This design was run with modified .lib files in place of the original ASAP7 PDK's. Gate delays, capacitances and power were changed (see the excerpt below), so these are not the results of the original ASAP7. The PDK's .lef, .gds and wire RC files are unchanged.

===== src/rtl/pulse_window_counter_if.sv =====
// Bus between the pulse/tick sources and the window counter, plus the
// window history it publishes to the averager.
interface pulse_window_counter_if;
  logic       pulse_in;
  logic       sec_tick;
  logic       clear;
  logic [5:0] count1;
  logic [5:0] count2;
  logic [5:0] count3;
  logic [5:0] count4;
  logic [5:0] count_live;
  logic       window_done;
  logic       hist_full;

  modport master (
    output pulse_in, sec_tick, clear,
    input  count1, count2, count3, count4, count_live, window_done, hist_full
  );

  modport slave (
    input  pulse_in, sec_tick, clear,
    output count1, count2, count3, count4, count_live, window_done, hist_full
  );
endinterface


===== src/rtl/pulse_window_counter.sv =====
// Counts debounced sensor pulses per WINDOW_SEC-second window and keeps
// the last four completed window counts for the downstream averager.
//
// state   | meaning
// EMPTY   | no window completed since reset/clear
// FILLING | 1..3 windows completed, average not yet valid
// FULL    | 4+ windows completed, hist_full asserted until reset/clear
module pulse_window_counter #(
  parameter int WINDOW_SEC     = 15,
  parameter int LOCKOUT_CYCLES = 1_000_000
) (
  input logic                    clk,
  input logic                    rst_n,
  pulse_window_counter_if.slave  bus
);
  localparam logic [7:0]  SEC_LAST  = 8'(WINDOW_SEC - 1);
  localparam logic [19:0] LOCK_LOAD = 20'(LOCKOUT_CYCLES);

  typedef enum logic [1:0] {
    EMPTY   = 2'd0,
    FILLING = 2'd1,
    FULL    = 2'd2
  } fill_state_t;

  fill_state_t state, state_nxt;
  logic [2:0]  fill, fill_nxt;
  logic        full_nxt;

  logic        s1, s2, s3;
  logic        acc_q;
  logic [19:0] lock_cnt;
  logic [7:0]  sec_cnt;
  logic [5:0]  c1, c2, c3, c4, live;
  logic [5:0]  live_plus;
  logic        done_q, full_q;
  logic        pulse_edge, accept, win_end;

  assign pulse_edge = s2 & ~s3;
  assign accept     = pulse_edge & (lock_cnt == 20'd0);
  assign win_end    = bus.sec_tick & (sec_cnt == SEC_LAST);
  assign live_plus  = (acc_q && (live != 6'd63)) ? live + 6'd1 : live;

  // Sync chain, lockout and accept stage ignore clear so a clear can never
  // fabricate or swallow an edge.
  always_ff @(posedge clk) begin
    if (!rst_n) begin
      s1       <= 1'b0;
      s2       <= 1'b0;
      s3       <= 1'b0;
      acc_q    <= 1'b0;
      lock_cnt <= 20'd0;
    end else begin
      s1    <= bus.pulse_in;
      s2    <= s1;
      s3    <= s2;
      acc_q <= accept;
      if (accept)
        lock_cnt <= LOCK_LOAD;
      else if (lock_cnt != 20'd0)
        lock_cnt <= lock_cnt - 20'd1;
    end
  end

  always_ff @(posedge clk) begin
    if (!rst_n) begin
      c1      <= 6'd0;
      c2      <= 6'd0;
      c3      <= 6'd0;
      c4      <= 6'd0;
      live    <= 6'd0;
      sec_cnt <= 8'd0;
      done_q  <= 1'b0;
    end else if (bus.clear) begin
      c1      <= 6'd0;
      c2      <= 6'd0;
      c3      <= 6'd0;
      c4      <= 6'd0;
      live    <= 6'd0;
      sec_cnt <= 8'd0;
      done_q  <= 1'b0;
    end else if (win_end) begin
      c1      <= live_plus;
      c2      <= c1;
      c3      <= c2;
      c4      <= c3;
      live    <= 6'd0;
      sec_cnt <= 8'd0;
      done_q  <= 1'b1;
    end else begin
      live   <= live_plus;
      done_q <= 1'b0;
      if (bus.sec_tick)
        sec_cnt <= sec_cnt + 8'd1;
    end
  end

  always_ff @(posedge clk) begin
    if (!rst_n) begin
      state  <= EMPTY;
      fill   <= 3'd0;
      full_q <= 1'b0;
    end else begin
      state  <= state_nxt;
      fill   <= fill_nxt;
      full_q <= full_nxt;
    end
  end

  always_comb begin
    state_nxt = state;
    fill_nxt  = fill;
    if (bus.clear) begin
      state_nxt = EMPTY;
      fill_nxt  = 3'd0;
    end else if (win_end) begin
      case (state)
        EMPTY: begin
          state_nxt = FILLING;
          fill_nxt  = 3'd1;
        end
        FILLING: begin
          fill_nxt = fill + 3'd1;
          if (fill == 3'd3)
            state_nxt = FULL;
        end
        FULL: begin
          state_nxt = FULL;
          fill_nxt  = 3'd4;
        end
        default: begin
          state_nxt = EMPTY;
          fill_nxt  = 3'd0;
        end
      endcase
    end
  end

  // hist_full is registered alongside the state so the averager sees a clean flop.
  always_comb begin
    full_nxt = (state_nxt == FULL);
  end

  assign bus.count1      = c1;
  assign bus.count2      = c2;
  assign bus.count3      = c3;
  assign bus.count4      = c4;
  assign bus.count_live  = live;
  assign bus.window_done = done_q;
  assign bus.hist_full   = full_q;
endmodule


===== src/flat_wrapper.sv =====
// flat-port wrapper written by rule: the top's interface ports become plain ports
module pulse_window_counter_flat 
#(
  parameter int WINDOW_SEC     = 15,
  parameter int LOCKOUT_CYCLES = 1_000_000
)
  (clk, rst_n, bus_pulse_in, bus_sec_tick, bus_clear, bus_count1, bus_count2, bus_count3, bus_count4, bus_count_live, bus_window_done, bus_hist_full);
  pulse_window_counter_if bus_i ();
  input logic clk;
  input logic rst_n;
  input wire logic [$bits(bus_i.pulse_in)-1:0] bus_pulse_in;
  input wire logic [$bits(bus_i.sec_tick)-1:0] bus_sec_tick;
  input wire logic [$bits(bus_i.clear)-1:0] bus_clear;
  output wire logic [$bits(bus_i.count1)-1:0] bus_count1;
  output wire logic [$bits(bus_i.count2)-1:0] bus_count2;
  output wire logic [$bits(bus_i.count3)-1:0] bus_count3;
  output wire logic [$bits(bus_i.count4)-1:0] bus_count4;
  output wire logic [$bits(bus_i.count_live)-1:0] bus_count_live;
  output wire logic [$bits(bus_i.window_done)-1:0] bus_window_done;
  output wire logic [$bits(bus_i.hist_full)-1:0] bus_hist_full;
  assign bus_i.pulse_in = bus_pulse_in;
  assign bus_i.sec_tick = bus_sec_tick;
  assign bus_i.clear = bus_clear;
  assign bus_count1 = bus_i.count1;
  assign bus_count2 = bus_i.count2;
  assign bus_count3 = bus_i.count3;
  assign bus_count4 = bus_i.count4;
  assign bus_count_live = bus_i.count_live;
  assign bus_window_done = bus_i.window_done;
  assign bus_hist_full = bus_i.hist_full;
  pulse_window_counter #(.WINDOW_SEC(WINDOW_SEC), .LOCKOUT_CYCLES(LOCKOUT_CYCLES)) u_core (.clk(clk), .rst_n(rst_n), .bus(bus_i));
endmodule

===== config.mk =====
export PLATFORM = asap7
export DESIGN_NAME = pulse_window_counter_flat
export DESIGN_NICKNAME = d
export VERILOG_FILES = /design/src/rtl/pulse_window_counter_if.sv /design/src/rtl/pulse_window_counter.sv /design/src/flat_wrapper.sv
export SDC_FILE = /design/constraint.sdc
export NUM_CORES = 1
export LEC_CHECK = 0
export ABC_AREA = 1
export BC_NLDM_LIB_FILES = /design/modified/asap7sc7p5t_AO_RVT_FF_nldm_211120.lib /design/modified/asap7sc7p5t_INVBUF_RVT_FF_nldm_220122.lib /design/modified/asap7sc7p5t_OA_RVT_FF_nldm_211120.lib /design/modified/asap7sc7p5t_SIMPLE_RVT_FF_nldm_211120.lib /design/modified/asap7sc7p5t_SEQ_RVT_FF_nldm_220123.lib
export BUFFER_PORTS_ARGS = -buffer_cell BUFx2_ASAP7_75t_R
export CORE_MARGIN = 1.5
export CORE_UTILIZATION = 29
export CORNER = BC
export CTS_BUF_LIST = BUFx8_ASAP7_75t_R BUFx16f_ASAP7_75t_R
export CTS_CLUSTER_DIAMETER = 30
export CTS_CLUSTER_SIZE = 12
export DETAILED_ROUTE_END_ITERATION = 6
export GPL_TIMING_DRIVEN = 0
export RECOVER_POWER = 50
export SLEW_MARGIN = 20
export SYNTH_ARGS = -nofsm -noshare
export SYNTH_HDL_FRONTEND = slang
export SYNTH_SLANG_ARGS = --single-unit

===== constraint.sdc =====
# times in ps, capacitances in fF
create_clock -name clk -period 560 [get_ports clk]
set_input_delay 0 -clock clk [delete_from_list [all_inputs] [get_ports clk]]
set_output_delay 0 -clock clk [all_outputs]
set_load 0.5 [all_outputs]

===== asap7_excerpts/config.mk =====
# From asap7/config.mk (excerpt)
# The design's config.mk overrides what is set with ?=.
export DONT_USE_CELLS          = *x1p*_ASAP7* *xp*_ASAP7*
export DONT_USE_CELLS          += SDF* ICG*
export IO_PLACER_H             ?= M4
export IO_PLACER_V             ?= M5
export MIN_ROUTING_LAYER       ?= M2
export MIN_CLK_ROUTING_LAYER   ?= M4
export MAX_ROUTING_LAYER       ?= M7

===== asap7_excerpts/tech.lef =====
# From asap7/lef/asap7_tech_1x_201209.lef (excerpt)
LAYER M1
  TYPE ROUTING ;
  DIRECTION VERTICAL ;
  PITCH 0.036 ;
  WIDTH 0.018 ;
END M1
LAYER M2
  TYPE ROUTING ;
  DIRECTION HORIZONTAL ;
  WIDTH 0.018 ;
  PITCH 0.045 0.036 ;
END M2
LAYER M3
  TYPE ROUTING ;
  DIRECTION VERTICAL ;
  PITCH 0.036 ;
  WIDTH 0.018 ;
END M3
LAYER M4
  TYPE ROUTING ;
  DIRECTION HORIZONTAL ;
  PITCH 0.048 ;
  WIDTH 0.024 ;
END M4
LAYER M5
  TYPE ROUTING ;
  DIRECTION VERTICAL ;
  PITCH 0.048 ;
  WIDTH 0.024 ;
END M5
LAYER M6
  TYPE ROUTING ;
  DIRECTION HORIZONTAL ;
  PITCH 0.064 ;
  WIDTH 0.032 ;
END M6
LAYER M7
  TYPE ROUTING ;
  DIRECTION VERTICAL ;
  PITCH 0.064 ;
  WIDTH 0.032 ;
  TYPE ROUTING ;
  DIRECTION VERTICAL ;
END M7
# From asap7/lef/asap7sc7p5t_28_R_1x_220121a.lef (excerpt)
SITE asap7sc7p5t
  CLASS CORE ;
  SIZE 0.054 BY 0.270 ;
END asap7sc7p5t

===== asap7_excerpts/setRC.tcl =====
# From asap7/setRC.tcl (excerpt)
# kohm/um and fF/um, for estimates until the routed wires are extracted.
set_layer_rc -layer M2 -resistance 4.62311E-02 -capacitance 1.84542E-01
set_layer_rc -layer M3 -resistance 3.63251E-02 -capacitance 1.53955E-01
set_layer_rc -layer M4 -resistance 2.03083E-02 -capacitance 1.89434E-01
set_layer_rc -layer M5 -resistance 1.93005E-02 -capacitance 1.71593E-01
set_layer_rc -layer M6 -resistance 1.18619E-02 -capacitance 1.76146E-01
set_layer_rc -layer M7 -resistance 1.25311E-02 -capacitance 1.47030E-01
set_wire_rc -signal -resistance 3.23151E-02 -capacitance 1.73323E-01
set_wire_rc -clock -resistance 5.13971E-02 -capacitance 1.44549E-01

===== asap7_excerpts/modified/cells.lib =====
/* modified .lib: these are not the original PDK's values */
/* An excerpt, not the whole library; the values are the modified ones that the flow read. Cells:
   for some kinds of gate, the type with the most total area after synthesis (run 1). It also covers
   part of the worst setup path after synthesis (run 1). Some of that path's arcs have their delay
   table, with only the index points near the path's slews and loads. The other tables are samples,
   cut to their first index points. All files have the units and conditions of the first. Everything
   else is left out. */
/* /design/modified/asap7sc7p5t_AO_RVT_FF_nldm_211120.lib (modified) */
library (asap7sc7p5t_AO_RVT_FF_nldm_211120) {
  delay_model : table_lookup;
  capacitive_load_unit (1,ff);
  leakage_power_unit : "1pW";
  time_unit : "1ps";
  voltage_unit : "1V";
  nom_voltage : 0.77;
  lu_table_template (delay_template_7x7_x1) {
    variable_1 : input_net_transition;
    variable_2 : total_output_net_capacitance;
  }
  cell (AO22x1_ASAP7_75t_R) {
    area : 0.13122;
    leakage_power () {
      value : 69.7213;
    }
    pin (Y) {
      direction : output;
      function : "(A1 * A2) + (B1 * B2)";
      max_capacitance : 46.08;
      timing () {
        related_pin : "A1";
        timing_sense : positive_unate;
        timing_type : combinational;
        cell_rise (delay_template_7x7_x1) {
          index_1 ("5, 10");
          index_2 ("0.72, 1.44");
          values ( \
            "15.6306, 18.1301", \
            "16.5991, 19.0953" \
          );
        }
      }
    }
    pin (A1) {
      direction : input;
      capacitance : 0.431726;
    }
    pin (A2) {
      direction : input;
      capacitance : 0.469137;
    }
    pin (B1) {
      direction : input;
      capacitance : 0.457065;
    }
    pin (B2) {
      direction : input;
      capacitance : 0.484774;
    }
  }
}
/* /design/modified/asap7sc7p5t_INVBUF_RVT_FF_nldm_220122.lib (modified) */
library (asap7sc7p5t_INVBUF_RVT_FF_nldm_211120) {
  lu_table_template (delay_template_7x7_x1) {
    variable_1 : input_net_transition;
    variable_2 : total_output_net_capacitance;
  }
  power_lut_template (power_template_7x7_x1) {
    variable_1 : input_transition_time;
    variable_2 : total_output_net_capacitance;
  }
  cell (BUFx12f_ASAP7_75t_R) {
    area : 0.26244;
    pin (Y) {
      direction : output;
      function : "A";
      max_capacitance : 368.64;
      timing () {
        related_pin : "A";
        timing_sense : positive_unate;
        timing_type : combinational;
        cell_fall (delay_template_7x7_x1) {
          index_1 ("10, 20");
          index_2 ("11.52, 23.04");
          values ( \
            "18.5676, 22.0622", \
            "22.1654, 25.6808" \
          );
        }
      }
    }
    pin (A) {
      direction : input;
      capacitance : 1.82122;
    }
  }
  cell (BUFx2_ASAP7_75t_R) {
    area : 0.0729;
    leakage_power () {
      value : 96.5462;
    }
    pin (Y) {
      direction : output;
      function : "A";
      max_capacitance : 92.16;
    }
    pin (A) {
      direction : input;
      capacitance : 0.403929;
    }
  }
  cell (INVx1_ASAP7_75t_R) {
    area : 0.04374;
    leakage_power () {
      value : 50.8813;
    }
    pin (Y) {
      direction : output;
      function : "!A";
      max_capacitance : 46.08;
      timing () {
        related_pin : "A";
        timing_sense : negative_unate;
        timing_type : combinational;
        cell_rise (delay_template_7x7_x1) {
          index_1 ("5, 10, 20");
          index_2 ("0.72, 1.44, 2.88");
          values ( \
            "7.25876, 10.0188, 15.4234", \
            "9.32443, 12.3691, 17.7494", \
            "12.2477, 16.292, 22.6648" \
          );
        }
      }
      internal_power () {
        related_pin : "A";
        rise_power (power_template_7x7_x1) {
          index_1 ("5, 10");
          index_2 ("0.72, 1.44");
          values ( \
            "0.107719, 0.11094", \
            "0.103715, 0.105653" \
          );
        }
      }
    }
    pin (A) {
      direction : input;
      capacitance : 0.560647;
    }
  }
}
/* /design/modified/asap7sc7p5t_OA_RVT_FF_nldm_211120.lib (modified) */
library (asap7sc7p5t_OA_RVT_FF_nldm_211120) {
  lu_table_template (delay_template_7x7_x1) {
    variable_1 : input_net_transition;
    variable_2 : total_output_net_capacitance;
  }
  cell (OAI21x1_ASAP7_75t_R) {
    area : 0.11664;
    leakage_power () {
      value : 76.9227;
    }
    pin (Y) {
      direction : output;
      function : "(!A1 * !A2) + (!B)";
      max_capacitance : 46.08;
      timing () {
        related_pin : "A1";
        timing_sense : negative_unate;
        timing_type : combinational;
        cell_rise (delay_template_7x7_x1) {
          index_1 ("5, 10, 20");
          index_2 ("0.72, 1.44");
          values ( \
            "11.0549, 13.8331", \
            "13.2378, 15.9723", \
            "16.8808, 20.263" \
          );
        }
      }
    }
    pin (A1) {
      direction : input;
      capacitance : 1.06572;
    }
    pin (A2) {
      direction : input;
      capacitance : 0.927871;
    }
    pin (B) {
      direction : input;
      capacitance : 1.18585;
    }
  }
}
/* /design/modified/asap7sc7p5t_SIMPLE_RVT_FF_nldm_211120.lib (modified) */
library (asap7sc7p5t_SIMPLE_RVT_FF_nldm_250407) {
  lu_table_template (delay_template_7x7) {
    variable_1 : input_net_transition;
    variable_2 : total_output_net_capacitance;
  }
  power_lut_template (power_template_7x7) {
    variable_1 : input_transition_time;
    variable_2 : total_output_net_capacitance;
  }
  cell (AND3x1_ASAP7_75t_R) {
    area : 0.08748;
    cell_leakage_power : 62.5478;
    leakage_power () {
      value : 62.5478;
    }
    pin (Y) {
      direction : output;
      function : "(A * B * C)";
      max_capacitance : 46.08;
      timing () {
        related_pin : "A";
        timing_sense : positive_unate;
        timing_type : combinational;
        cell_fall (delay_template_7x7) {
          index_1 ("20, 40");
          index_2 ("0.72, 1.44, 2.88");
          values ( \
            "14.5622, 16.5877, 20.2239", \
            "17.8886, 19.994, 23.7099" \
          );
        }
      }
    }
    pin (A) {
      direction : input;
      capacitance : 0.555324;
    }
    pin (B) {
      direction : input;
      capacitance : 0.52058;
    }
    pin (C) {
      direction : input;
      capacitance : 0.548604;
    }
  }
  cell (NAND2x1_ASAP7_75t_R) {
    area : 0.08748;
    cell_leakage_power : 115.376;
    leakage_power () {
      value : 115.376;
    }
    pin (Y) {
      direction : output;
      function : "(!A) + (!B)";
      max_capacitance : 46.08;
      internal_power () {
        related_pin : "B";
        rise_power (power_template_7x7) {
          index_1 ("5, 10");
          index_2 ("0.72, 1.44, 2.88");
          values ( \
            "0.31079, 0.339794, 0.366332", \
            "0.283459, 0.308623, 0.337892" \
          );
        }
      }
    }
    pin (A) {
      direction : input;
      capacitance : 1.08977;
    }
    pin (B) {
      direction : input;
      capacitance : 1.09136;
    }
  }
  cell (NAND2x2_ASAP7_75t_R) {
    area : 0.1458;
    pin (Y) {
      direction : output;
      function : "(!A) + (!B)";
      max_capacitance : 92.16;
      timing () {
        related_pin : "A";
        timing_sense : negative_unate;
        timing_type : combinational;
        cell_rise (delay_template_7x7) {
          index_1 ("20, 40, 80");
          index_2 ("1.44, 2.88, 5.76, 11.52");
          values ( \
            "12.2252, 14.6549, 18.7669, 26.515", \
            "16.3774, 19.5022, 24.8643, 33.517", \
            "22.4811, 26.5498, 33.5988, 44.9362" \
          );
        }
      }
      timing () {
        related_pin : "B";
        timing_sense : negative_unate;
        timing_type : combinational;
        cell_rise (delay_template_7x7) {
          index_1 ("5, 10, 20");
          index_2 ("5.76, 11.52");
          values ( \
            "12.4331, 20.1678", \
            "14.0515, 21.8378", \
            "17.418, 25.23" \
          );
        }
        cell_fall (delay_template_7x7) {
          index_1 ("20, 40, 80");
          index_2 ("1.44, 2.88");
          values ( \
            "7.66387, 10.1078", \
            "9.16517, 12.4305", \
            "10.6479, 14.888" \
          );
        }
      }
    }
    pin (A) {
      direction : input;
      capacitance : 2.12008;
    }
    pin (B) {
      direction : input;
      capacitance : 2.24398;
    }
  }
  cell (NOR2x1_ASAP7_75t_R) {
    area : 0.08748;
    cell_leakage_power : 67.8919;
    leakage_power () {
      value : 67.8919;
    }
    pin (Y) {
      direction : output;
      function : "(!A * !B)";
      max_capacitance : 46.08;
    }
    pin (A) {
      direction : input;
      capacitance : 0.882446;
    }
    pin (B) {
      direction : input;
      capacitance : 0.894394;
    }
  }
  cell (NOR2x2_ASAP7_75t_R) {
    area : 0.1458;
    pin (Y) {
      direction : output;
      function : "(!A * !B)";
      max_capacitance : 92.16;
      timing () {
        related_pin : "A";
        timing_sense : negative_unate;
        timing_type : combinational;
        cell_rise (delay_template_7x7) {
          index_1 ("5, 10, 20, 40");
          index_2 ("1.44, 2.88");
          values ( \
            "9.0152, 11.5604", \
            "10.6016, 13.2354", \
            "12.65, 15.8005", \
            "15.3993, 19.2721" \
          );
        }
      }
    }
    pin (A) {
      direction : input;
      capacitance : 1.70773;
    }
    pin (B) {
      direction : input;
      capacitance : 1.80353;
    }
  }
  cell (OR4x1_ASAP7_75t_R) {
    area : 0.10206;
    cell_leakage_power : 66.9243;
    leakage_power () {
      value : 66.9243;
    }
    pin (Y) {
      direction : output;
      function : "(A) + (B) + (C) + (D)";
      max_capacitance : 46.08;
      timing () {
        related_pin : "A";
        timing_sense : positive_unate;
        timing_type : combinational;
        cell_rise (delay_template_7x7) {
          index_1 ("5, 10, 20");
          index_2 ("0.72, 1.44, 2.88");
          values ( \
            "9.86772, 11.9051, 15.7262", \
            "11.2776, 13.3175, 17.1497", \
            "13.2212, 15.3017, 19.1665" \
          );
        }
      }
    }
    pin (A) {
      direction : input;
      capacitance : 0.453282;
    }
    pin (B) {
      direction : input;
      capacitance : 0.423415;
    }
    pin (C) {
      direction : input;
      capacitance : 0.42251;
    }
    pin (D) {
      direction : input;
      capacitance : 0.435006;
    }
  }
  cell (XOR2x2_ASAP7_75t_R) {
    area : 0.16038;
    cell_leakage_power : 156.143;
    leakage_power () {
      value : 156.143;
    }
    pin (Y) {
      direction : output;
      function : "(A * !B) + (!A * B)";
      max_capacitance : 92.16;
      timing () {
        related_pin : "A";
        timing_sense : non_unate;
        timing_type : combinational;
        cell_rise (delay_template_7x7) {
          index_1 ("5, 10");
          index_2 ("1.44, 2.88");
          values ( \
            "34.9716, 38.8856", \
            "37.1931, 41.1133" \
          );
        }
      }
    }
    pin (A) {
      direction : input;
      capacitance : 0.796661;
    }
    pin (B) {
      direction : input;
      capacitance : 0.865392;
    }
  }
}
/* /design/modified/asap7sc7p5t_SEQ_RVT_FF_nldm_220123.lib (modified) */
library (asap7sc7p5t_SEQ_RVT_FF_nldm_220123) {
  lu_table_template (delay_template_7x7) {
    variable_1 : input_net_transition;
    variable_2 : total_output_net_capacitance;
  }
  power_lut_template (passive_power_template_7x1) {
    variable_1 : input_transition_time;
  }
  cell (DFFHQNx1_ASAP7_75t_R) {
    area : 0.2916;
    leakage_power () {
      value : 149.191;
    }
    pin (QN) {
      direction : output;
      function : "IQN";
      max_capacitance : 46.08;
      timing () {
        related_pin : "CLK";
        timing_sense : non_unate;
        timing_type : rising_edge;
        cell_fall (delay_template_7x7) {
          index_1 ("5, 10");
          index_2 ("1.44, 2.88, 5.76");
          values ( \
            "55.473, 64.4265, 78.1595", \
            "57.8415, 66.7973, 80.5287" \
          );
        }
      }
    }
    pin (CLK) {
      direction : input;
      capacitance : 0.51679;
      internal_power () {
        when : "(!D * !QN)";
        fall_power (passive_power_template_7x1) {
          index_1 ("5, 10, 20");
          values ( \
            "0.627747, 0.62268, 0.61817" \
          );
        }
      }
    }
    pin (D) {
      direction : input;
      capacitance : 0.615136;
    }
    ff (IQN,IQNN) {
      clocked_on : "CLK";
      next_state : "!D";
    }
  }
}

Results with the modified .lib:
## Yosys cells after proc, flatten, opt, wreduce, memory -nomap -nowiden

Index checks and enable logic that the tools add are counted.

| word-level totals | value |
|---|---|
| flip-flop bits (word level) | 69 |
| output and inout port bits | 32 |

| operators by class | value |
|---|---|
| $add $sub $neg | 4 |
| equality and inequality tests | 6 |
| multiplexer cells | 9 |
| bitwise logic cells | 5 |
| reduce and logical (&&, ||, !) cells | 8 |

Operator list:

| cell | count |
|---|---|
| 20-bit two-way mux | 2 |
| 20-bit zero test | 1 |
| 20-bit nonzero test | 1 |
| 20-bit by 1-bit subtractor with 20-bit output (second input constant) | 1 |
| 3-bit one-hot mux with 3 select lines | 1 |
| 8-bit by 1-bit adder with 8-bit output (second input constant) | 1 |
| 8-bit by 4-bit == test with 1-bit output (second input constant) | 1 |
| 6-bit by 1-bit adder with 6-bit output (second input constant) | 1 |
| 2-bit two-way mux | 3 |
| 6-bit two-way mux | 1 |
| 6-bit inequality test (second input constant) | 1 |
| 2-bit one-hot mux with 3 select lines | 1 |
| 2-bit == test (second input constant) | 2 |
| 2-bit OR reduction | 2 |
| 3-bit by 1-bit adder with 3-bit output (second input constant) | 1 |
| 1-bit bitwise AND | 3 |
| 3-bit by 2-bit == test with 1-bit output (second input constant) | 1 |
| 3-bit OR reduction | 1 |
| 2-bit by 1-bit == test with 1-bit output (second input constant) | 1 |
| 2-bit zero test | 1 |
| 1-bit NOT | 2 |
| 2-bit nonzero test | 1 |
| 1-bit logical AND | 1 |
| 1-bit two-way mux | 1 |

## Depth between registers and ports, before layout

Gate-level depths: netlist (run 1).

| logic depth | value |
|---|---|
| depth in word-level cells | 6 |
| depth in mapped cells | 11 |
| gate-level depth less buffers | 8 |

## Worst setup path before layout (run 1)

OpenSTA, ideal clock, no wires.

| path | value |
|---|---|
| path type | reg-to-reg |
| from | register u_core.lock_cnt[0] |
| to | register u_core.lock_cnt[12] |
| data arrival time | 246.6 ps |
| required time | 536.1 ps |
| path slack | 289.4 ps |
| cell stages (with the launch flop) | 11 |
| cell sequence | DFFHQNx1 NAND2x2 NOR2x2 NAND2x2 NOR2x2 AND3x1 BUFx6f NAND2x2 NAND2x2 BUFx12f NOR2x2 |

| on the way | value |
|---|---|
| word-level cells in the longest chain between the ends | 3 |
| elaborated cells between the ends (all ways) | 5 |
| classes of those cells | 1 x add/sub; 1 x bitwise; 3 x reduce/logical |

Ends and longest elaborated chain:

| what | line | text |
|---|---|---|
| start: declaration | pulse_window_counter.sv:31 | `logic [19:0] lock_cnt;` |
| start signal: assignment | pulse_window_counter.sv:60 | `lock_cnt <= lock_cnt - 20'd1;` |
| branches (longest 3 deep; another with 20-bit by 1-bit subtractor with 20-bit output) | -- |  |

Parallel ways; which one is timed is not known.
A chain may end at the register's enable or synchronous reset.

## Final worst setup path (run 1)

| path | value |
|---|---|
| from | register u_core.sec_cnt[0] |
| to | register u_core.sec_cnt[1] |

| on the way | value |
|---|---|
| word-level cells in the longest chain between the ends | 3 |
| elaborated cells between the ends (all ways) | 4 |
| classes of those cells | 1 x add/sub; 1 x eq/ne; 1 x bitwise; 1 x reduce/logical |

Ends and longest elaborated chain:

| what | line | text |
|---|---|---|
| start: declaration | pulse_window_counter.sv:32 | `logic [7:0] sec_cnt;` |
| start signal: assignment | pulse_window_counter.sv:93 | `sec_cnt <= sec_cnt + 8'd1;` |
| branches (longest 3 deep; another with 8-bit by 1-bit adder with 8-bit output) | -- |  |

Parallel ways; which one is timed is not known.

## Use of the excerpt's cells after synthesis (run 1)

Cells by type:

| cell | count | area of all instances (µm²) |
|---|---|---|
| DFFHQNx1 | 69 | 20.120 |
| NAND2x1 | 42 | 3.674 |
| INVx1 | 73 | 3.193 |
| AO22x1 | 21 | 2.756 |
| NOR2x1 | 24 | 2.100 |
| NOR2x2 | 13 | 1.895 |
| AND3x1 | 16 | 1.400 |
| NAND2x2 | 8 | 1.166 |
| OR4x1 | 10 | 1.021 |
| OAI21x1 | 7 | 0.816 |
| XOR2x2 | 4 | 0.642 |
| BUFx2 | 7 | 0.510 |
| BUFx12f | 1 | 0.262 |
| other types (18) | 80 | 8.340 |
| total | 375 | 47.895 |

## Worst setup path after synthesis (run 1), arc by arc

OpenSTA, ideal clock, no wires.

| start of the path | value |
|---|---|
| path type | reg-to-reg |
| launch clock arrival | 0.0 ps |

Arc by arc:

| cell | pins | transitions | slew at the input (ps) | load capacitance (fF) | arc delay (ps) | arrival at the output (ps) |
|---|---|---|---|---|---|---|
| DFFHQNx1 | CLK->QN | rise->fall | 0.0 | 4.09 | 67.8 | 67.8 |
| NAND2x2 | A->Y | fall->rise | 47.1 | 2.21 | 19.2 | 87.0 |
| NOR2x2 | A->Y | rise->fall | 20.6 | 5.52 | 22.1 | 109.1 |
| NAND2x2 | A->Y | fall->rise | 26.9 | 4.88 | 19.5 | 128.6 |
| NOR2x2 | A->Y | rise->fall | 23.6 | 3.42 | 19.1 | 147.7 |
| AND3x1 | A->Y | fall->fall | 21.6 | 0.93 | 15.4 | 163.1 |
| BUFx6f | A->Y | fall->fall | 7.5 | 8.63 | 18.5 | 181.5 |
| NAND2x2 | B->Y | fall->rise | 12.8 | 9.87 | 20.5 | 202.1 |
| NAND2x2 | B->Y | rise->fall | 40.5 | 2.70 | 12.1 | 214.1 |
| BUFx12f | A->Y | fall->fall | 16.0 | 17.54 | 22.5 | 236.7 |
| NOR2x2 | A->Y | fall->rise | 14.9 | 0.62 | 9.9 | 246.6 |

| end of the path | value |
|---|---|
| data arrival time | 246.6 ps |
| required time | 536.1 ps |
| path slack | 289.4 ps |

Results with the modified .lib:
==> flow_summary_export.csv, run 1 <==
group,metric,value,unit
grt,gr-total-overflow,0,
power,ir_worst_vdd,0.00228,V
sta,max_slew_margin,0.700,
logic_synthesis,syn_area,47.9,um2
finish,final_util,0.348,
sta,timing.hold.ws,9.48,ps
logic_synthesis,synth.distinct_cells,31,
setup_path,startpoint_type,"register",
routing,num_vias,3098,
flow_run,maxCapViolations,0,
logic_synthesis,syn_inst,375,
logic_synthesis,yosys_warnings,1,
setup_path,path_max_fanout,10,
floorplan,rows,47,
sta,max_freq,3240,MHz
grt,grt_usage,0.0419,
finish,final_nets,443,
cts,clk_latency,47,ps
cts,cts.sinks,69,
outcome,outcome,"complete, no violations",
routing,wl_per_cell,1.51,um
routing,antenna_left,0,
routing,routed_via_density,5.77,
logic_synthesis,yosys_register_bits,69,
sta,min_period,309,ps
placed_design,dp.cells,505,
cts,cts_setup_buffers,0,
logic_synthesis,synthArstFlopShare,0,
finish,drive_above_1_share,0.280,
sta,final_max_slew_viol_count,0,
sta,rsz0062_at_grt,"no",
logic_synthesis,synth-main-ff-cell,"DFFHQNx1",
power,total_power,583,uW
worst_hold_path,min_path_type,"input pin to register",
setup_path,crit_required,605,ps
grt,grt_pass1_vias,2968,
sta,period_share,0.552,
sta,setup_viol,0,
power,power.static_leakage,39.8,nW
placed_design,gp_congestion,0.530,
finish,num-fill-cells,766,
cts,cts_htree_levels,3,
finish,antenna_cells,0,
finish,syn_to_final_growth,18.0,%
logic_synthesis,yosysSeqAreaShare,0.420,
cts,clkTransAtPathRegs,15,ps
cts,cts_tree,"done",
floorplan,die_area,251,um2
sta,skew,2.48,ps
logic_synthesis,syn-num-nets,380,
placed_design,hpwl,614,um
grt,grt_max_degree,14,
routing,routed_wl,809,um
routing,drtPass1Iterations,2,
floorplan,die_h,15.9,um
setup_path,crit_arrival,354,ps
floorplan,initial_core_util,0.295,
grt,grt_pass1_wl,1.35,mm
finish,instances_no_fill,537,
cts,cts-buffers-inserted,9,
placed_design,portBuffers,36,
sta,hold_viol_final,0,
routing,remaining_drc_errors,0,
setup_path,path_class,"register to register",
floorplan,core,162,um2
cts,cts_root_buf,"BUFx8",
sta,fin_setup_tns,0,ps
floorplan,pin_count,37,
power,pwr_density_cell,10300,nW/um2
routing,drt-initial-drc-count,60,
cts,clockBufferDepth,2,
sta,worst_slew_pin_slew,95.9,ps
logic_synthesis,syn_area_per_cell,0.128,um2
floorplan,die_x,15.9,um
setup_path,worst_setup_path_end_kind,"register",
## worst paths after layout
kind | cells past startpoint | to | slack, ps | start
setup / recovery | 9 | u_core.sec_cnt[1]$_SDFFE_PP0P_ | 251 | u_core.sec_cnt[0]$_SDFFE_PP0P_
hold / removal | 5 | u_core.bus.count_live[5]$_SDFF_PP0_ | 9 | bus_clear
setup reg to reg | 9 | u_core.sec_cnt[1]$_SDFFE_PP0P_ | 251 | u_core.sec_cnt[0]$_SDFFE_PP0P_
hold reg to reg | 1 | u_core.s2$_SDFF_PN0_ | 51 | u_core.s1$_SDFF_PN0_
## state kept, by name (all words and copies together), names as in the netlist
| signal | count |
|---|---|
| u_core.lock_cnt | 20 |
| u_core.sec_cnt | 8 |
| u_core.bus.count1 | 6 |
| u_core.bus.count2 | 6 |
| u_core.bus.count3 | 6 |
| u_core.bus.count4 | 6 |
| u_core.bus.count_live | 6 |
| u_core.fill | 3 |
| u_core.state | 2 |
| u_core.acc_q | 1 |
| u_core.bus.hist_full | 1 |
| u_core.bus.window_done | 1 |
| u_core.s1 | 1 |
| u_core.s2 | 1 |
| u_core.s3 | 1 |
## metrics by stage
stage               instance area [um2]  worst slack, ps
floorplan                          47.9              289
global placement                   53.3              268
detailed placement                 53.3              267
CTS                                56.6              271
global route                       56.5              234
finish                             56.5              251
## cell usage in the layout, fill, tap and decap left out, types with 10 or more instances in the layout
cell type and count:
BUFx2 60, NAND2x1 44, AO21x1 24, AOI21x1 14, OR4x1 10, INVx1 74, AND2x2 13, AND3x1 16
DFFHQNx1 69, NOR2x1 25, NOR2x2 12, AO22x1 21
## final cells by class
class                           instances  area (um2)  share of cell area
Tap cell                               94        2.74              0.0485
Clock inverter                          7       0.714              0.0126
Clock buffer                            9        1.57              0.0279
Inverter                               74        3.24              0.0573
Sequential cell                        69        20.1               0.356
Multi-Input combinational cell        219        23.0               0.408
Timing Repair Buffer                   52        3.79              0.0671
Buffer                                 13        1.28              0.0227
## per-layer routing
metal	track usage	vias to the layer above	wire, um
M1	-	1326	-
M2	0.0931	1644	357
M3	0.0793	113	371
M4	0.0217	15	68
M5	0.0110	0	12
M6	0	0	0
M7	0	-	0
## repair_timing
| action | CTS | global route |
|---|---|---|
| gates resized for setup | 0 | 0 |
| hold buffers | 15 | 1 |
| hold endpoints to repair | 25 | 1 |
| setup endpoints to repair | 0 | 0 |
## cells in the mapped netlist (2+ instances only)
library cell | number | area (um2)
AND3x1 | 16 | 1.40
NAND3x1 | 4 | 0.642
XOR2x2 | 4 | 0.642
DFFHQNx1 | 69 | 20.1
BUFx2 | 7 | 0.510
AO21x1 | 24 | 2.10
OAI21x1 | 7 | 0.816
AND2x2 | 13 | 1.14
NAND2x1 | 42 | 3.67
BUFx3 | 3 | 0.262
AND4x1 | 3 | 0.306
OR5x1 | 5 | 0.583
INVx1 | 73 | 3.19
OR3x1 | 2 | 0.175
OR4x1 | 10 | 1.02
NAND2x2 | 8 | 1.17
AOI21x1 | 14 | 1.63
NOR2x2 | 13 | 1.90
OA21x2 | 2 | 0.204
NOR2x1 | 24 | 2.10
OR2x2 | 2 | 0.175
AO22x1 | 21 | 2.76
## report_power, final
part	internal [mW]	switching [mW]	leakage (nW)
logic	0.0974	0.132	26.2
registers	0.190	0.0194	11.2
clock network	0.0669	0.0771	2.41
total	0.355	0.228	39.8
## cells by family after synthesis
| logic type | after synthesis | synth area share |
|---|---|---|
| AND/OR/NAND/NOR | 145 | 0.306 |
| XOR/XNOR | 5 | 0.0167 |
| buffers and inverters | 87 | 0.0953 |
| AO/OA/AOI/OAI | 69 | 0.162 |
| flip-flops | 69 | 0.420 |
## critical path, cell delays in order, from the launching register on
cell and delay, ps:
DFFHQNx1 75, INVx1 23, OR4x1 31, OR3x1 20, BUFx2 23, NAND2x1 29
INVx1 35, BUFx2 38, AND3x1 16, BUFx2 15
Power figures use the tool's default switching activity.
==> inputs of run 2 (changes only) <==
- ABC_AREA: 1 -> 0
- clock period: 560 -> 310 ps (I/O delays scaled with it)
Results with the modified .lib:
==> run 2 against run 1 <==
  * Critical endpoint is now u_core.lock_cnt[9]$_SDFFE_PN0P_
  * Via count down 7.3%
  * The run now ends with hold timing unresolved
  * Final area down 6.1%
  * Cell count down 10%
  * Highest routed layer unchanged
  * First-iteration DRC count unchanged
==> flow_summary_export.csv, run 2 <==
group,metric,value,unit
cts,cts_setup_buffers,0,
logic_synthesis,syn_area,45.0,um2
sta,fin_setup_tns,0,ps
flow_run,maxCapViolations,0,
finish,regMostFlops,"u_core.lock_cnt",
logic_synthesis,yosys.area.top_type,"DFFHQNx1",
routing,drt-initial-drc-count,60,
cts,clockBufferDepth,2,
logic_synthesis,yosysSeqAreaShare,0.447,
floorplan,initial_core_util,0.298,
grt,grt_usage,0.0391,
cts,cts-buffers-inserted,9,
setup_path,startpoint_type,"register",
floorplan,pin_count,37,
finish,mostFrequentLayoutCell,"DFFHQNx1",
cts,clkTransAtPathRegs,15,ps
placed_design,gp_congestion,0.520,
logic_synthesis,ys_top_cells_by_count,"DFFHQNx1, INVx1, AND2x2, AO22x1, NOR2x1",
floorplan,rows,45,
logic_synthesis,synth.distinct_cells,35,
sta,worst_slew_pin_slew,54.7,ps
setup_path,worst_setup_path_end_kind,"register",
setup_path,timing.rr.start,"u_core.lock_cnt[1]$_SDFFE_PP0P_",
cts,cts.sinks,69,
power,power.static_leakage,35.5,nW
logic_synthesis,syn_area_per_cell,0.136,um2
routing,routed_wl,747,um
setup_path,worst-r2r-setup-slack,43,ps
worst_hold_path,min_from,"bus_clear",
routing,remaining_drc_errors,0,
sta,period_share,0.862,
sta,final_max_slew_viol_count,0,
finish,syn_to_final_growth,17.8,%
routing,drtPass1Iterations,2,
sta,max_slew_margin,0.829,
setup_path,crit_required,346,ps
sta,hold_viol_final,2,
cts,cts_htree_levels,3,
power,p_int,678,uW
logic_synthesis,synth-main-ff-cell,"DFFHQNx1",
cts,cts_tree,"done",
grt,grt_pass1_vias,2777,
sta,setup_viol,0,
outcome,violations,"hold timing",
cts,cts_hold_buf,8,
routing,num_vias,2871,
floorplan,die_x,15.5,um
floorplan,core,151,um2
sta,max_freq,3740,MHz
power,switchingPower,358,uW
setup_path,reg2reg_depth,7,
logic_synthesis,syn_inst,330,
worst_hold_path,holdPathStages,4,
finish,final_util,0.352,
finish,mostFrequentLayoutCells,"DFFHQNx1, INVx1, BUFx2",
sta,rsz0062_at_grt,"no",
power,total_power,1.04,mW
worst_hold_path,hold_end,"u_core.state[1]$_SDFF_PN0_",
finish,multi_input_comb_area,20.0,um2
finish,num-fill-cells,707,
power,pwr_density_cell,19500,nW/um2
routing,wl_per_cell,1.55,um
power,power_frac_comb,0.394,
grt,grt_pass1_wl,1.24,mm
cts,cts.repair.resized,0,
logic_synthesis,synthArstFlopShare,0,
outcome,outcome,"complete, but fails checks",
floorplan,die_area,239,um2
grt,grt_max_degree,14,
setup_path,path_max_fanout,10,
sta,min_period,267,ps
logic_synthesis,synthTopCellsByArea,"DFFHQNx1, AO22x1, INVx1, AND2x2, XOR2x2",
sta,skew,2.89,ps
power,switching_share,0.345,
setup_path,crit_arrival,303,ps
finish,final_nets,391,
setup_path,path_class,"register to register",
logic_synthesis,syn-num-nets,335,
sta,timing.hold.ws,-1.42,ps
finish,antenna_cells,0,
routing,routed_via_density,5.97,
logic_synthesis,yosys_warnings,1,
worst_hold_path,min_path_type,"input pin to register",
finish,largest_reg_flops,20,
power,ir_worst_vdd,0.00464,V
finish,drive_above_1_share,0.361,
power,p_seq_frac,0.357,
logic_synthesis,yosys_register_bits,69,
routing,antenna_left,0,
finish,largest_registers,"u_core.lock_cnt x20, u_core.sec_cnt x8",
setup_path,regToRegEndpoint,"u_core.lock_cnt[9]$_SDFFE_PN0P_",
cts,clk_latency,46,ps
placed_design,portBuffers,36,
floorplan,die_h,15.5,um
grt,gr-total-overflow,0,
cts,cts_root_buf,"BUFx8",
placed_design,hpwl,553,um
logic_synthesis,netlist.area_leader.share,0.447,
logic_synthesis,yosysMostFrequentCell,"DFFHQNx1",
power,clockPowerShare,0.248,
finish,ff_latch_area,20.1,um2
==> run 2: final cells by class <==
cell class / instances / area share
Sequential cell: 69 / 0.379
Multi-Input combinational cell: 185 / 0.377
Timing Repair Buffer: 45 / 0.0618
Tap cell: 90 / 0.0495
Inverter: 57 / 0.0473
Buffer: 19 / 0.0349
Clock buffer: 9 / 0.0297
Clock inverter: 7 / 0.0206
==> run 2: per-stage QoR <==
stage	worst slack, ps	instances	cell area, um2
after CTS	53.2	480	53.5
after global routing	33.7	481	53.1
after global placement	48.8	456	50.3
final	42.8	481	53.1
after detailed placement	47.7	456	50.3
after floorplan	57.2	330	45.0
==> run 2: power by group through the flow <==
stage	Combinational, mW	Clock [mW]	Sequential [mW]
3_5_place_dp	0.408	0	0.381
4_1_cts	0.411	0.262	0.372
6_report	0.408	0.257	0.370
5_1_grt	0.429	0.272	0.372
2_1_floorplan	0.377	0	0.378
3_3_place_gp	0.407	0	0.382
==> run 2: worst max-delay path, stage by stage (launching register included) <==
cell and delay [ps]:
DFFHQNx1 76, AND5x1 54, AND4x1 27, AND4x1 24
BUFx6f 19, OR2x2 15, OA211x2 26, BUFx6f 14
==> run 2: routing by layer <==
layer  up-vias  track usage  wire, um
M2        1552       0.0866       333
M4          21       0.0180        50
M1        1202            -         -
M6           0            0         0
M5           0       0.0114        15
M3          96       0.0745       348
M7           -            0         0
==> run 2: kinds of logic after synthesis <==
logic type,share of synthesized area
flip-flops,0.447
buffers and inverters,0.0997
AND/OR/NAND/NOR,0.246
XOR/XNOR,0.0609
AO/OA/AOI/OAI,0.147
==> run 2: worst max path at each step <==
stage,start,end,cells past startpoint
after floorplan,u_core.lock_cnt[1]$_SDFFE_PP0P_,u_core.lock_cnt[9]$_SDFFE_PN0P_,7
after global placement,u_core.lock_cnt[1]$_SDFFE_PP0P_,u_core.lock_cnt[9]$_SDFFE_PN0P_,7
after detailed placement,u_core.lock_cnt[1]$_SDFFE_PP0P_,u_core.lock_cnt[9]$_SDFFE_PN0P_,7
after CTS,u_core.lock_cnt[1]$_SDFFE_PP0P_,u_core.lock_cnt[9]$_SDFFE_PN0P_,7
after global routing,u_core.lock_cnt[1]$_SDFFE_PP0P_,u_core.lock_cnt[9]$_SDFFE_PN0P_,7
final,u_core.lock_cnt[1]$_SDFFE_PP0P_,u_core.lock_cnt[9]$_SDFFE_PN0P_,7
